[src/rtl/act_ingress_scheduler_pkg.sv]
// Shared definitions for the activation ingress scheduler.
// ARRAY_ROWS : rows of the systolic array. It sets the skew depth of the last
//              row and the drain length after each accepted beat.
// POS_WIDTH  : width of the frame position count and index.
// sched_state_t : scheduler states, which sequence flush/accept/drain per position.
package act_ingress_scheduler_pkg;

  localparam int ARRAY_ROWS = 8;
  localparam int POS_WIDTH  = 16;

  typedef enum logic [2:0] {
    IDLE,
    FLUSH,
    ACCEPT,
    DRAIN,
    DONE,
    ABORT_FLUSH
  } sched_state_t;

endpackage

[src/rtl/act_ingress_scheduler.sv]
// Activation ingress scheduler.
// For every spatial position of a frame, the scheduler does the following:
//   1. It flushes the ingress for one cycle.
//   2. It opens the accept window for exactly one AXI beat.
//   3. It keeps the ingress enabled until the skew wavefront has drained into
//      the west boundary of the array.
// Ports:
//   clk, rst          clock; synchronous active-high reset
//   start, abort      frame control pulses from the top-level FSM
//   num_pos           positions in the frame, latched on start
//   stall             array back-pressure; freezes ingress shifting
//   s_axis_tvalid/tready/tlast  monitored AXI handshake and framing
//   ing_enable/accept/flush     ingress controls
//   pos_idx           current position index
//   busy, done        activity flag; one-cycle completion pulse
//   frame_err         sticky TLAST framing error
module act_ingress_scheduler #(
  parameter int ARRAY_ROWS = act_ingress_scheduler_pkg::ARRAY_ROWS,
  parameter int POS_WIDTH  = act_ingress_scheduler_pkg::POS_WIDTH
) (
  input  logic                 clk,
  input  logic                 rst,
  input  logic                 start,
  input  logic                 abort,
  input  logic [POS_WIDTH-1:0] num_pos,
  input  logic                 stall,
  input  logic                 s_axis_tvalid,
  input  logic                 s_axis_tready,
  input  logic                 s_axis_tlast,
  output logic                 ing_enable,
  output logic                 ing_accept,
  output logic                 ing_flush,
  output logic [POS_WIDTH-1:0] pos_idx,
  output logic                 busy,
  output logic                 done,
  output logic                 frame_err
);

  import act_ingress_scheduler_pkg::*;

  localparam int CNT_W = (ARRAY_ROWS > 1) ? $clog2(ARRAY_ROWS) : 1;
  localparam logic [CNT_W-1:0] CNT_LAST = CNT_W'(ARRAY_ROWS - 1);

  sched_state_t         state_q, state_d;
  logic [POS_WIDTH-1:0] numPos_q, numPos_d;
  logic [POS_WIDTH-1:0] posIdx_q, posIdx_d;
  logic [CNT_W-1:0]     drainCnt_q, drainCnt_d;
  logic                 frameErr_q, frameErr_d;
  logic                 hs;
  logic                 lastPos;

  assign hs      = s_axis_tvalid && s_axis_tready;
  // numPos_q is never zero inside a frame, so the subtraction cannot underflow.
  assign lastPos = (posIdx_q == (numPos_q - POS_WIDTH'(1)));

  assign pos_idx   = posIdx_q;
  assign frame_err = frameErr_q;

  // State and datapath registers. Reset returns everything to an idle,
  // all-zero condition so that the next start re-flushes the ingress.
  always_ff @(posedge clk) begin
    if (rst) begin
      state_q    <= IDLE;
      numPos_q   <= '0;
      posIdx_q   <= '0;
      drainCnt_q <= '0;
      frameErr_q <= 1'b0;
    end else begin
      state_q    <= state_d;
      numPos_q   <= numPos_d;
      posIdx_q   <= posIdx_d;
      drainCnt_q <= drainCnt_d;
      frameErr_q <= frameErr_d;
    end
  end

  // Next-state logic.
  // Abort takes priority over the handshake, so a beat that arrives together
  // with an abort is discarded by the exit flush. The drain count advances
  // only in unstalled cycles. The terminal count is honoured only when the
  // array is not stalled, which holds the last row until it can take data.
  always_comb begin
    state_d    = state_q;
    numPos_d   = numPos_q;
    posIdx_d   = posIdx_q;
    drainCnt_d = drainCnt_q;
    frameErr_d = frameErr_q;
    unique case (state_q)
      IDLE: begin
        if (start) begin
          numPos_d   = num_pos;
          posIdx_d   = '0;
          drainCnt_d = '0;
          frameErr_d = 1'b0;
          state_d    = (num_pos == '0) ? DONE : FLUSH;
        end
      end
      FLUSH: begin
        state_d = abort ? ABORT_FLUSH : ACCEPT;
      end
      ACCEPT: begin
        if (abort) begin
          state_d = ABORT_FLUSH;
        end else if (hs) begin
          state_d    = DRAIN;
          drainCnt_d = '0;
          if (s_axis_tlast != lastPos) begin
            frameErr_d = 1'b1;
          end
        end
      end
      DRAIN: begin
        if (abort) begin
          state_d = ABORT_FLUSH;
        end else if (!stall) begin
          if (drainCnt_q == CNT_LAST) begin
            if (lastPos) begin
              state_d = DONE;
            end else begin
              posIdx_d = posIdx_q + POS_WIDTH'(1);
              state_d  = FLUSH;
            end
          end else begin
            drainCnt_d = drainCnt_q + CNT_W'(1);
          end
        end
      end
      DONE:        state_d = IDLE;
      ABORT_FLUSH: state_d = IDLE;
      default:     state_d = IDLE;
    endcase
  end

  // Output decode. Accept is driven only together with enable, and both
  // drop under stall, so the ingress never takes a beat it cannot shift.
  always_comb begin
    ing_enable = 1'b0;
    ing_accept = 1'b0;
    ing_flush  = 1'b0;
    busy       = 1'b0;
    done       = 1'b0;
    unique case (state_q)
      IDLE: begin
      end
      FLUSH, ABORT_FLUSH: begin
        ing_flush = 1'b1;
        busy      = 1'b1;
      end
      ACCEPT: begin
        ing_enable = !stall;
        ing_accept = !stall;
        busy       = 1'b1;
      end
      DRAIN: begin
        ing_enable = !stall;
        busy       = 1'b1;
      end
      DONE: begin
        done = 1'b1;
        busy = 1'b1;
      end
      default: begin
      end
    endcase
  end

endmodule

[config.mk]
export PLATFORM = asap7
export DESIGN_NAME = act_ingress_scheduler
export DESIGN_NICKNAME = d
export VERILOG_FILES = /design/src/rtl/act_ingress_scheduler_pkg.sv /design/src/rtl/act_ingress_scheduler.sv
export SDC_FILE = /design/constraint.sdc
export NUM_CORES = 1
export LEC_CHECK = 0
export BUFFER_PORTS_ARGS = -buffer_cell BUFx2_ASAP7_75t_R
export CAP_MARGIN = 5
export CORE_AREA = 1 1 10.4 10.6
export CORNER = TC
export CTS_CLUSTER_DIAMETER = 20
export DETAILED_ROUTE_END_ITERATION = 6
export DIE_AREA = 0 0 11.4 11.6
export GPL_TIMING_DRIVEN = 0
export PLACE_DENSITY = 0.77
export RECOVER_POWER = 25
export SLEW_MARGIN = 20
export SYNTH_ARGS = -nofsm -noshare
export SYNTH_HDL_FRONTEND = slang
export SYNTH_SLANG_ARGS = --single-unit
[constraint.sdc]
# times in ps, capacitances in fF
create_clock -name clk -period 1080 [get_ports clk]
set_clock_uncertainty 15 [all_clocks]
set_input_delay 216 -clock clk [delete_from_list [all_inputs] [get_ports clk]]
set_output_delay 216 -clock clk [all_outputs]
set_load 1 [all_outputs]
# --- Word-level counts from Yosys, hierarchy flattened ---
# Index checks and enable logic that the tools add are counted.
word_totals:
  latch_bits: 0
  n_memories: 0
  in_bits: 24
  romBits: 0
  output_inout_bits: 22
  register_bits: 39
  mem_bits_rw: 0
  wordCells: 76
classes:
  magnitude_cmp: 0
  add_sub_neg: 3
  shifts: 0
  n_mul: 0
  n_reduce_logical: 15
  mux: 33
  bitwise_logic: 0
  eq_ne: 20
  div_mod_pow: 0
ops:
  columns: ["op", "count"]
  rows:
  - ["16-bit two-way mux", 5]
  - ["3-bit two-way mux", 15]
  - ["16-bit case mux with 2 select lines", 1]
  - ["2-bit inequality test, second input constant", 9]
  - ["16-bit by 1-bit adder with 16-bit output, second input constant", 1]
  - ["16-bit == test", 1]
  - ["16-bit zero test", 1]
  - ["16-bit by 1-bit subtractor with 16-bit output, second input constant", 1]
  - ["3-bit case mux with 4 select lines", 1]
  - ["3-bit == test, second input constant", 3]
  - ["1-bit two-way mux", 9]
  - ["3-bit inequality test, second input constant", 3]
  - ["3-bit case mux with 3 select lines", 1]
  - ["7-bit AND reduction", 1]
  - ["3-bit by 2-bit == test with 1-bit output, second input constant", 2]
  - ["6-bit AND reduction", 1]
  - ["5-bit AND reduction", 1]
  - ["5-bit OR reduction", 1]
  - ["4-bit AND reduction", 1]
  - ["2-bit nonzero test", 2]
  - ["2-bit OR reduction", 2]
  - ["3-bit by 1-bit adder with 3-bit output, second input constant", 1]
  - ["3-bit by 1-bit == test with 1-bit output, second input constant", 1]
  - ["3-bit zero test", 1]
  - ["6 further kinds", 6]

# --- Depth between registers and ports, before layout ---
# Gate-level depths: netlist (run 1).
depth:
  word_depth: 7
  depth_mapped: 11
  mapped_depth_nobuf: 8

# --- Worst setup path before layout (run 1) ---
# OpenSTA, ideal clock, no wires.
synth_path:
  kind: "input -> output"
  start: "input port stall"
  end: "output port ing_accept"
  stages: 3
  setup_slack_ps: 577.8
  required_ps: 849.0
  path_buffers: 0
  t_arrival_ps: 271.2
  path_cell_list: "INVx1 > AND3x1 > AND2x2"
synth_via:
  elab_chain_len: 2
synth_rtl:
  columns: ["element", "line_no", "rtl"]
  rows:
  - ["start, declared", "act_ingress_scheduler.sv:26", "input logic stall,"]
  - ["1-bit zero test", "act_ingress_scheduler.sv:151", "ing_accept = !stall;"]
  - ["1-bit two-way mux", "act_ingress_scheduler.sv:142", "unique case (state_q)"]
  - ["end, declared", "act_ingress_scheduler.sv:31", "output logic ing_accept,"]
# No other way between the ends.

# --- Final worst setup path (run 1) ---
# Ends and elaborated chain as after synthesis.

==> results.json, run 1 <==
{
  "status": "finished clean",
  "slowest_stage": "AND3x1",
  "yosysSeqAreaShare_pct": 29.6,
  "clk_latency_ps": 54,
  "grtUsageTotal_pct": 7.46,
  "maxSlewViolCount": 0,
  "slew_headroom_pct": 78.7,
  "worstSetupPathDepth": 5,
  "min_from": "frame_err$_SDFFE_PP0P_",
  "die_area_um2": 132,
  "worstPathRequired_ps": 849,
  "crit_family": "simple AND/OR/NAND/NOR gates",
  "cp_cell_sequence": "BUFx2 > INVx1 > AND3x1 > AND2x2 > BUFx2",
  "drc": 0,
  "fillers": 476,
  "p_per_area_mw_per_mm2": 5160,
  "synth_area_um2": 38.4,
  "worst-r2r-setup-slack_ps": 642,
  "dpl.hpwl_um": 643,
  "m2Wirelength_um": 307,
  "htree_levels": 2,
  "die_h_um": 11.6,
  "stdcell_area_um2": 44.3,
  "worstSetupEndpointType": "output port",
  "ctsResizeCount": 0,
  "coreArea_um2": 88.3,
  "p_leak_nw": 38.8,
  "r2r-end": "pos_idx[15]$_SDFFE_PP0P_",
  "drive_gt1_share_pct": 42.9,
  "max_freq_mhz": 1840,
  "critPathArrivalTime_ps": 312,
  "crit_top_cell": "BUFx2",
  "placed_area_um2": 43.6,
  "drv_cap": 0,
  "clkSlewWorstSetupHoldPaths_ps": 35,
  "drt_iter0_drc": 75,
  "ios": 46,
  "cts_buffer_depth": 2,
  "hold_violations": 0,
  "netlist_instances": 312,
  "ys_top_cells_by_area": "DFFHQNx1, OA211x2, NAND2x1",
  "grt_max_degree": 12,
  "reg2reg_from": "pos_idx[0]$_SDFFE_PP0P_",
  "cts_buffers": 5,
  "syn_area_per_cell_um2": 0.123,
  "crit_buf_inv": 3,
  "crit_type": "input port to output port",
  "ant_nets": 0,
  "cts_root_buf": "BUFx2",
  "setup_violations": 0,
  "grt_setup_unrepaired": "false",
  "cts_setup_buffers": 0,
  "rr_worst_depth": 8,
  "critPathCapture": "ing_accept",
  "clock_sinks": 39,
  "wl_um": 812,
  "start_util_pct": 43.5,
  "synthDistinctLibCells": 37,
  "rows": 35,
  "fin_nets": 387,
  "worstMarginPinSlew_ps": 68.0,
  "dr.pass1.iters": 4,
  "io_buffers": 44,
  "crit_fanout": 3,
  "final_common_cell": "BUFx2",
  "fin_crit_ps": 543,
  "vias": 3096,
  "hold_class": "flip-flop to flip-flop",
  "grt_pass1_vias": 2871,
  "top_layer": "M5",
  "wire_per_inst_um": 1.87,
  "crit_path_start_kind": "input port",
  "diodes": 0,
  "syn2layout_area_growth_pct": 15.5,
  "grt_pass1_wl_um": 1310,
  "cts_hold_buffers": 0,
  "crit_path_max_incr_delay_ps": 27,
  "final_cell_mix": "BUFx2, DFFHQNx1, INVx1",
  "fin_setup_tns_ps": 0,
  "synth_top_area_share_pct": 29.6,
  "gp_congestion": 0.553,
  "route.m3.wl_um": 405,
  "m4_length_um": 69,
  "timing.final.crit_share_pct": 50.3,
  "cp-startpoint": "stall",
  "synth_seq_cells": 39,
  "yosys.area.top_type": "DFFHQNx1",
  "yosysWarnings": 1,
  "die_width_um": 11.4,
  "routed_via_density": 7.13,
  "peakVddDrop_uv": 1690,
  "syn_nets": 336,
  "cts_tree": "built",
  "grt.overflow.total": 0
}
worst register-to-register path: stages (launching register included):
cell      delay [ps]
DFFHQNx1          82
OR3x2             56
OR4x2             53
OR2x6             31
OR5x1             65
OR3x1             37
AO21x1            28
OR4x1             47
NAND2x2           12
metal layers:
metal | global-route usage (%) | vias to the layer above
M1 | - | 1215
M2 | 15.6 | 1659
M3 | 15.8 | 185
M4 | 2.34 | 37
M5 | 2.37 | 0
M6 | 0 | 0
M7 | 0 | -
logic make-up after synthesis:
family / Yosys count / synth area share, %
AO/OA/AOI/OAI: 81 / 24.1
AND/OR/NAND/NOR: 123 / 30.9
flip-flops: 39 / 29.6
XOR/XNOR: 20 / 8.40
buffers and inverters: 49 / 7.03
worst min path at each step:
| stage | endpoint | slack (ps) | cells after the start |
|---|---|---|---|
| 6_report | frame_err$_SDFFE_PP0P_ | 55 | 2 |
| 5_1_grt | frame_err$_SDFFE_PP0P_ | 59 | 2 |
| 4_1_cts | frame_err$_SDFFE_PP0P_ | 55 | 2 |
| 3_5_place_dp | frame_err$_SDFFE_PP0P_ | 56 | 2 |
| 3_3_place_gp | frame_err$_SDFFE_PP0P_ | 56 | 2 |
| 2_1_floorplan | drainCnt_q[1]$_SDFFE_PP0P_ | 56 | 2 |
stage by stage:
step | total power [mW] | setup WS, ps | util (%) | hold slack, ps | cells
2_1_floorplan | 0.188 | 578 | - | 55.6 | 312
3_3_place_gp | 0.203 | 538 | 49.4 | 56.3 | 426
3_5_place_dp | 0.205 | 538 | 49.4 | 55.9 | 426
4_1_cts | 0.228 | 537 | 50.2 | 55.0 | 434
5_1_grt | 0.236 | 534 | 50.2 | 58.8 | 434
6_report | 0.228 | 537 | 50.2 | 55.2 | 434
layout make-up:
| type | instances | area (µm²) | share of cell area [%] |
|---|---|---|---|
| buffer | 15 | 1.21 | 2.73 |
| multi-input combinational | 224 | 24.3 | 54.8 |
| clock buffer | 8 | 0.714 | 1.61 |
| timing repair buffer | 44 | 3.21 | 7.24 |
| tap | 70 | 2.04 | 4.61 |
| sequential | 39 | 11.4 | 25.7 |
| inverter | 34 | 1.49 | 3.36 |
state kept, by name (all words and copies together) (netlist names):
signal      flops
frame_err       1
drainCnt_q      3
pos_idx        16
numPos_q       16
state_q         3
cells in the mapped netlist, drive strengths merged:
cell type   n
XNOR2      10
AO221       2
OA33        1
OR4         9
AND4        9
AND5        6
NOR3        2
NOR2       12
AOI21       7
NAND2      29
AOI211      1
AO32        1
OA21       16
BUF        15
OR5         8
OR2         8
OAI21      12
INV        34
AND2        9
AO21       14
AO211       2
XOR2       10
OA211      24
DFFHQN     39
OR3        12
AO22        1
AND3       19
where the power goes:
group,internal [mW],total (mW),switching [mW]
combinational,0.0655,0.129,0.0632
sequential,0.0602,0.0753,0.0151
clock,0.0104,0.0243,0.0140
No activity file was read; power rests on OpenSTA's default activity.
==> run 2, diff against run 1 <==
Settings changed: ABC_AREA set to 1, CORE_AREA 1 1 10.4 10.6 to 1 1 11.7 11.9, DIE_AREA 0 0 11.4 11.6 to 0 0 12.7 12.9, PLACE_DENSITY 0.77 to 0.78.
Clock period 1080 ps to 470 ps, I/O delays scaled along.
==> run 2 against run 1 <==
Compared with the run above: synthesized cell count increased by 38%; final cell count is 30% higher; clock power grew to 3.5 times the previous value; highest routed layer unchanged.
==> results.json, run 2 <==
{
  "min_from": "frame_err$_SDFFE_PP0P_",
  "final_util_pct": 49.4,
  "synth_area_um2": 49.9,
  "vias": 3499,
  "p_leak_nw": 45.7,
  "fin_crit_ps": 434,
  "fin_setup_tns_ps": 0,
  "htree_levels": 2,
  "worstPathRequired_ps": 502,
  "synth_seq_cells": 39,
  "timing.final.crit_share_pct": 92.3,
  "p_clk_share_pct": 10.4,
  "hold_class": "flip-flop to flip-flop",
  "reg2reg_from": "numPos_q[2]$_SDFFE_PP0P_",
  "grt_setup_unrepaired": "false",
  "whs_path_depth": 1,
  "cp-startpoint": "numPos_q[2]$_SDFFE_PP0P_",
  "netlist_instances": 430,
  "synth_common_cells": "INVx1, NAND2x1, NOR2x1",
  "synth_top_area_share_pct": 22.8,
  "gp_congestion": 0.571,
  "dpl.hpwl_um": 778,
  "syn_nets": 454,
  "maxSlewViolCount": 0,
  "total_power_uw": 824,
  "cts_buffers": 5,
  "grt_pass1_vias": 3399,
  "cts_buffer_depth": 2,
  "synthDistinctLibCells": 29,
  "diodes": 0,
  "worstMarginPinSlew_ps": 107,
  "routed_via_density": 6.21,
  "grt_pass1_wl_um": 1560,
  "seqPwrFrac_pct": 20.9,
  "clkSlewWorstSetupHoldPaths_ps": 26,
  "wl_um": 935,
  "status": "finished clean",
  "p_per_area_mw_per_mm2": 14500,
  "yosys.area.top_type": "DFFHQNx1",
  "rr_worst_depth": 12,
  "synthArstFlopShare_pct": 0,
  "drive_gt1_share_pct": 32.9,
  "drc": 0,
  "syn2layout_area_growth_pct": 13.7,
  "die_area_um2": 164,
  "cts_root_buf": "BUFx4",
  "crit_path_start_kind": "flip-flop",
  "clk_latency_ps": 59,
  "die_width_um": 12.7,
  "cts_setup_buffers": 0,
  "syn_area_per_cell_um2": 0.116,
  "internal-power_uw": 419,
  "final_common_cell": "INVx1",
  "drt_iter0_drc": 44,
  "hold_violations": 0,
  "drv_cap": 0,
  "rows": 40,
  "clock_sinks": 39,
  "die_h_um": 12.9,
  "setup_violations": 0,
  "fin_nets": 506,
  "comb_power_share_pct": 68.7,
  "grtUsageTotal_pct": 7.31,
  "ios": 46,
  "route.m3.wl_um": 460,
  "grt_max_degree": 13,
  "yosysSeqAreaShare_pct": 22.8,
  "max_freq_mhz": 2310,
  "ys_top_cells_by_area": "DFFHQNx1, NAND2x1, NOR2x1",
  "ctsResizeCount": 0,
  "whs_ps": 37.6,
  "start_util_pct": 43.4,
  "grt.overflow.total": 0,
  "coreArea_um2": 115,
  "crit_fanout": 10,
  "worstSetupEndpointType": "flip-flop",
  "m4_length_um": 78,
  "m2Wirelength_um": 375,
  "wire_per_inst_um": 1.66,
  "synth_ff_type": "DFFHQNx1",
  "critPathArrivalTime_ps": 465,
  "slew_headroom_pct": 66.5,
  "cts_tree": "built",
  "io_buffers": 45,
  "ant_nets": 0,
  "yosysWarnings": 1,
  "p_sw_share_pct": 49.2,
  "dr.pass1.iters": 3,
  "final_cell_mix": "INVx1, BUFx2, NAND2x1",
  "peakVddDrop_uv": 7360,
  "cts_hold_buffers": 0,
  "p_switching_uw": 405,
  "crit_type": "flip-flop to flip-flop",
  "post-synth-top-count-cell": "INVx1"
}
[run 2: through the flow]
| step | cell area, µm² | std cells | setup WS, ps |
|---|---|---|---|
| after floorplan | 49.9 | 430 | 62.5 |
| after global placement | 55.5 | 555 | 37.5 |
| after detailed placement | 55.5 | 555 | 37.6 |
| after CTS | 56.7 | 563 | 38.4 |
| after global routing | 56.7 | 563 | 23.6 |
| final | 56.7 | 563 | 36.3 |
[run 2: power groups by stage]
stage	clock network, mW	logic [mW]	registers (mW)
global placement	0	0.562	0.176
floorplan	0	0.509	0.172
finish	0.0856	0.566	0.172
detailed placement	0	0.568	0.176
global route	0.0889	0.595	0.174
CTS	0.0858	0.570	0.172
[run 2: worst paths after layout]
kind,slack (ps),to
worst max-delay path,36,pos_idx[9]$_SDFFE_PP0P_
worst min register to register,38,frame_err$_SDFFE_PP0P_
worst max register to register,36,pos_idx[9]$_SDFFE_PP0P_
worst min-delay path,38,frame_err$_SDFFE_PP0P_
[run 2: area by class of cell]
class / count / area, µm²
timing repair buffer: 45 / 3.28
inverter: 69 / 3.08
sequential: 39 / 11.4
fill: 567 / 58.2
buffer: 15 / 1.46
clock buffer: 8 / 1.22
multi-input combinational: 307 / 34.0
tap: 80 / 2.33
[run 2: cells by family after synthesis]
| logic type | Yosys count | share of synthesized area, % |
|---|---|---|
| AOI/OAI and AO/OA | 99 | 22.3 |
| xor gates and xnor gates | 21 | 6.81 |
| and+or+nand+nor | 187 | 39.0 |
| buffers and inverters | 84 | 9.09 |
| DFF | 39 | 22.8 |
[run 2: metal layers]
metal	GRT usage (%)	up-vias	part of all wire (%)
M7	0	-	0
M1	-	1471	-
M5	1.46	0	2.1
M4	2.67	27	8.3
M2	16.9	1856	40
M3	14.5	145	49
M6	0	0	0
[run 2: critical path: stages (launching register included)]
cell	delay, ps
DFFHQNx1	75
NAND2x2	35
NOR2x2	31
NAND2x2	24
NOR3x1	31
XOR2x2	42
NOR2x1	16
NAND2x2	18
NOR3x1	16
AOI21x1	47
BUFx12f	39
NOR2x2	15
NOR2x2	11
==> run 3, diff against run 2 <==
==> constraint.sdc (replaced) <==
# times in ps, capacitances in fF
create_clock -name clk -period 470 [get_ports clk]
set_clock_uncertainty 15 [all_clocks]
set_input_delay 47 -clock clk [delete_from_list [all_inputs] [get_ports clk]]
set_output_delay 47 -clock clk [all_outputs]
set_load 1 [all_outputs]
==> run 3 against run 2 <==
Compared with the run above: clock power decreased by 0.5%; combinational power about the same; hold slack lost 31 ps; largest power group unchanged; critical path depth unchanged; sequential power is essentially flat; global-route usage about the same; register-to-register slack barely moved; via count grew 0.29%; die area stayed put.
==> results.json, run 3 (synthesis results as in run 2) <==
{
  "grt_max_degree": 13,
  "grt.overflow.total": 0,
  "p_per_area_mw_per_mm2": 14400,
  "multiInputGateArea_um2": 34.0,
  "die_width_um": 12.7,
  "routed_via_density": 6.16,
  "cts_buffer_depth": 2,
  "crit_type": "flip-flop to flip-flop",
  "drt_iter0_drc": 52,
  "worstPathRequired_ps": 501,
  "fillers": 564,
  "internal-power_uw": 420,
  "crit_path_start_kind": "flip-flop",
  "dpl.hpwl_um": 778,
  "cts_buffers": 5,
  "io_buffers": 45,
  "clkSlewWorstSetupHoldPaths_ps": 23,
  "p_sw_share_pct": 49.1,
  "setup_violations": 0,
  "drc": 0,
  "worstMarginPinSlew_ps": 106,
  "grt_pass1_vias": 3425,
  "ctsResizeCount": 0,
  "clk_latency_ps": 58,
  "cts_setup_buffers": 0,
  "slew_headroom_pct": 66.8,
  "max_freq_mhz": 2310,
  "die_area_um2": 164,
  "seqPwrFrac_pct": 20.9,
  "status": "finished clean",
  "grtUsageTotal_pct": 7.33,
  "grt_setup_unrepaired": "false",
  "gp_congestion": 0.571,
  "ant_nets": 0,
  "wire_per_inst_um": 1.64,
  "dr.pass1.iters": 3,
  "die_h_um": 12.9,
  "ios": 46,
  "comb_power_share_pct": 68.8,
  "hold_class": "input port to flip-flop",
  "syn2layout_area_growth_pct": 14.7,
  "critPathArrivalTime_ps": 465,
  "maxSlewViolCount": 0,
  "htree_levels": 2,
  "fin_nets": 513,
  "diodes": 0,
  "clock_sinks": 39,
  "cts_hold_buffers": 6,
  "vias": 3509,
  "drv_cap": 0,
  "crit_fanout": 10,
  "whs_ps": 6.76,
  "cts_tree": "built",
  "final_cell_mix": "INVx1, BUFx2, NAND2x1",
  "p_switching_uw": 405,
  "p_leak_nw": 46.1,
  "wl_um": 936,
  "fin_crit_ps": 433,
  "worstSetupEndpointType": "flip-flop",
  "grt_pass1_wl_um": 1570,
  "rows": 40,
  "p_clk_share_pct": 10.3,
  "final_common_cell": "INVx1",
  "seq_area_um2": 11.4,
  "timing.final.crit_share_pct": 92.2,
  "hold_violations": 0,
  "fin_setup_tns_ps": 0,
  "cts_root_buf": "BUFx4",
  "peakVddDrop_uv": 7360,
  "coreArea_um2": 115,
  "drive_gt1_share_pct": 33.9,
  "start_util_pct": 43.4
}
run 3: cell types whose count changed in the layout (fill, tap and decap cells not counted):
cell,before,now
BUFx2,56,63
run 3: critical path, cell delays in order, from the launching register on:
cell      delay [ps]
DFFHQNx1          75
NAND2x2           35
NOR2x2            31
NAND2x2           24
NOR3x1            31
XOR2x2            42
NOR2x1            16
NAND2x2           18
NOR3x1            16
AOI21x1           47
BUFx12f           39
NOR2x2            15
NOR2x2            11
run 3: worst paths after layout:
kind | start | endpoint | slack, ps | cells after the start
setup / recovery | numPos_q[2]$_SDFFE_PP0P_ | pos_idx[9]$_SDFFE_PP0P_ | 37 | 12
hold / removal | num_pos[5] | numPos_q[5]$_SDFFE_PP0P_ | 7 | 2
hold reg to reg | frame_err$_SDFFE_PP0P_ | frame_err$_SDFFE_PP0P_ | 38 | 1
setup reg to reg | numPos_q[2]$_SDFFE_PP0P_ | pos_idx[9]$_SDFFE_PP0P_ | 37 | 12
run 3: metrics by stage:
step	setup WS [ps]	instances	utilization, %	area (µm²)	power, mW
floorplan	62.5	430	-	49.9	0.681
global placement	37.5	555	48.3	55.5	0.738
detailed placement	37.6	555	48.3	55.5	0.744
CTS	38.4	569	49.7	57.2	0.828
global route	23.6	570	49.8	57.2	0.859
finish	36.5	570	49.8	57.2	0.824
run 3: final cells by class:
class / instances / share of cell area, %
Timing Repair Buffer: 52 / 6.62
Tap cell: 80 / 4.08
Buffer: 15 / 2.55
Inverter: 69 / 5.38
Multi-Input combinational cell: 307 / 59.4
Clock buffer: 8 / 2.14
Sequential cell: 39 / 19.9
run 3: routing by layer:
layer | wire length (µm) | track usage (%) | vias up
M6 | 0 | 0 | 0
M3 | 456 | 14.5 | 140
M1 | - | - | 1485
M7 | 0 | 0 | -
M5 | 20 | 1.46 | 0
M4 | 77 | 2.62 | 25
M2 | 382 | 17.0 | 1859
run 3: power groups by stage:
stage / clock network [mW] / registers [mW] / logic (mW)
after floorplan: 0 / 0.172 / 0.509
after global placement: 0 / 0.176 / 0.562
after detailed placement: 0 / 0.176 / 0.568
after CTS: 0.0858 / 0.172 / 0.570
after global routing: 0.0889 / 0.174 / 0.596
final: 0.0852 / 0.172 / 0.567
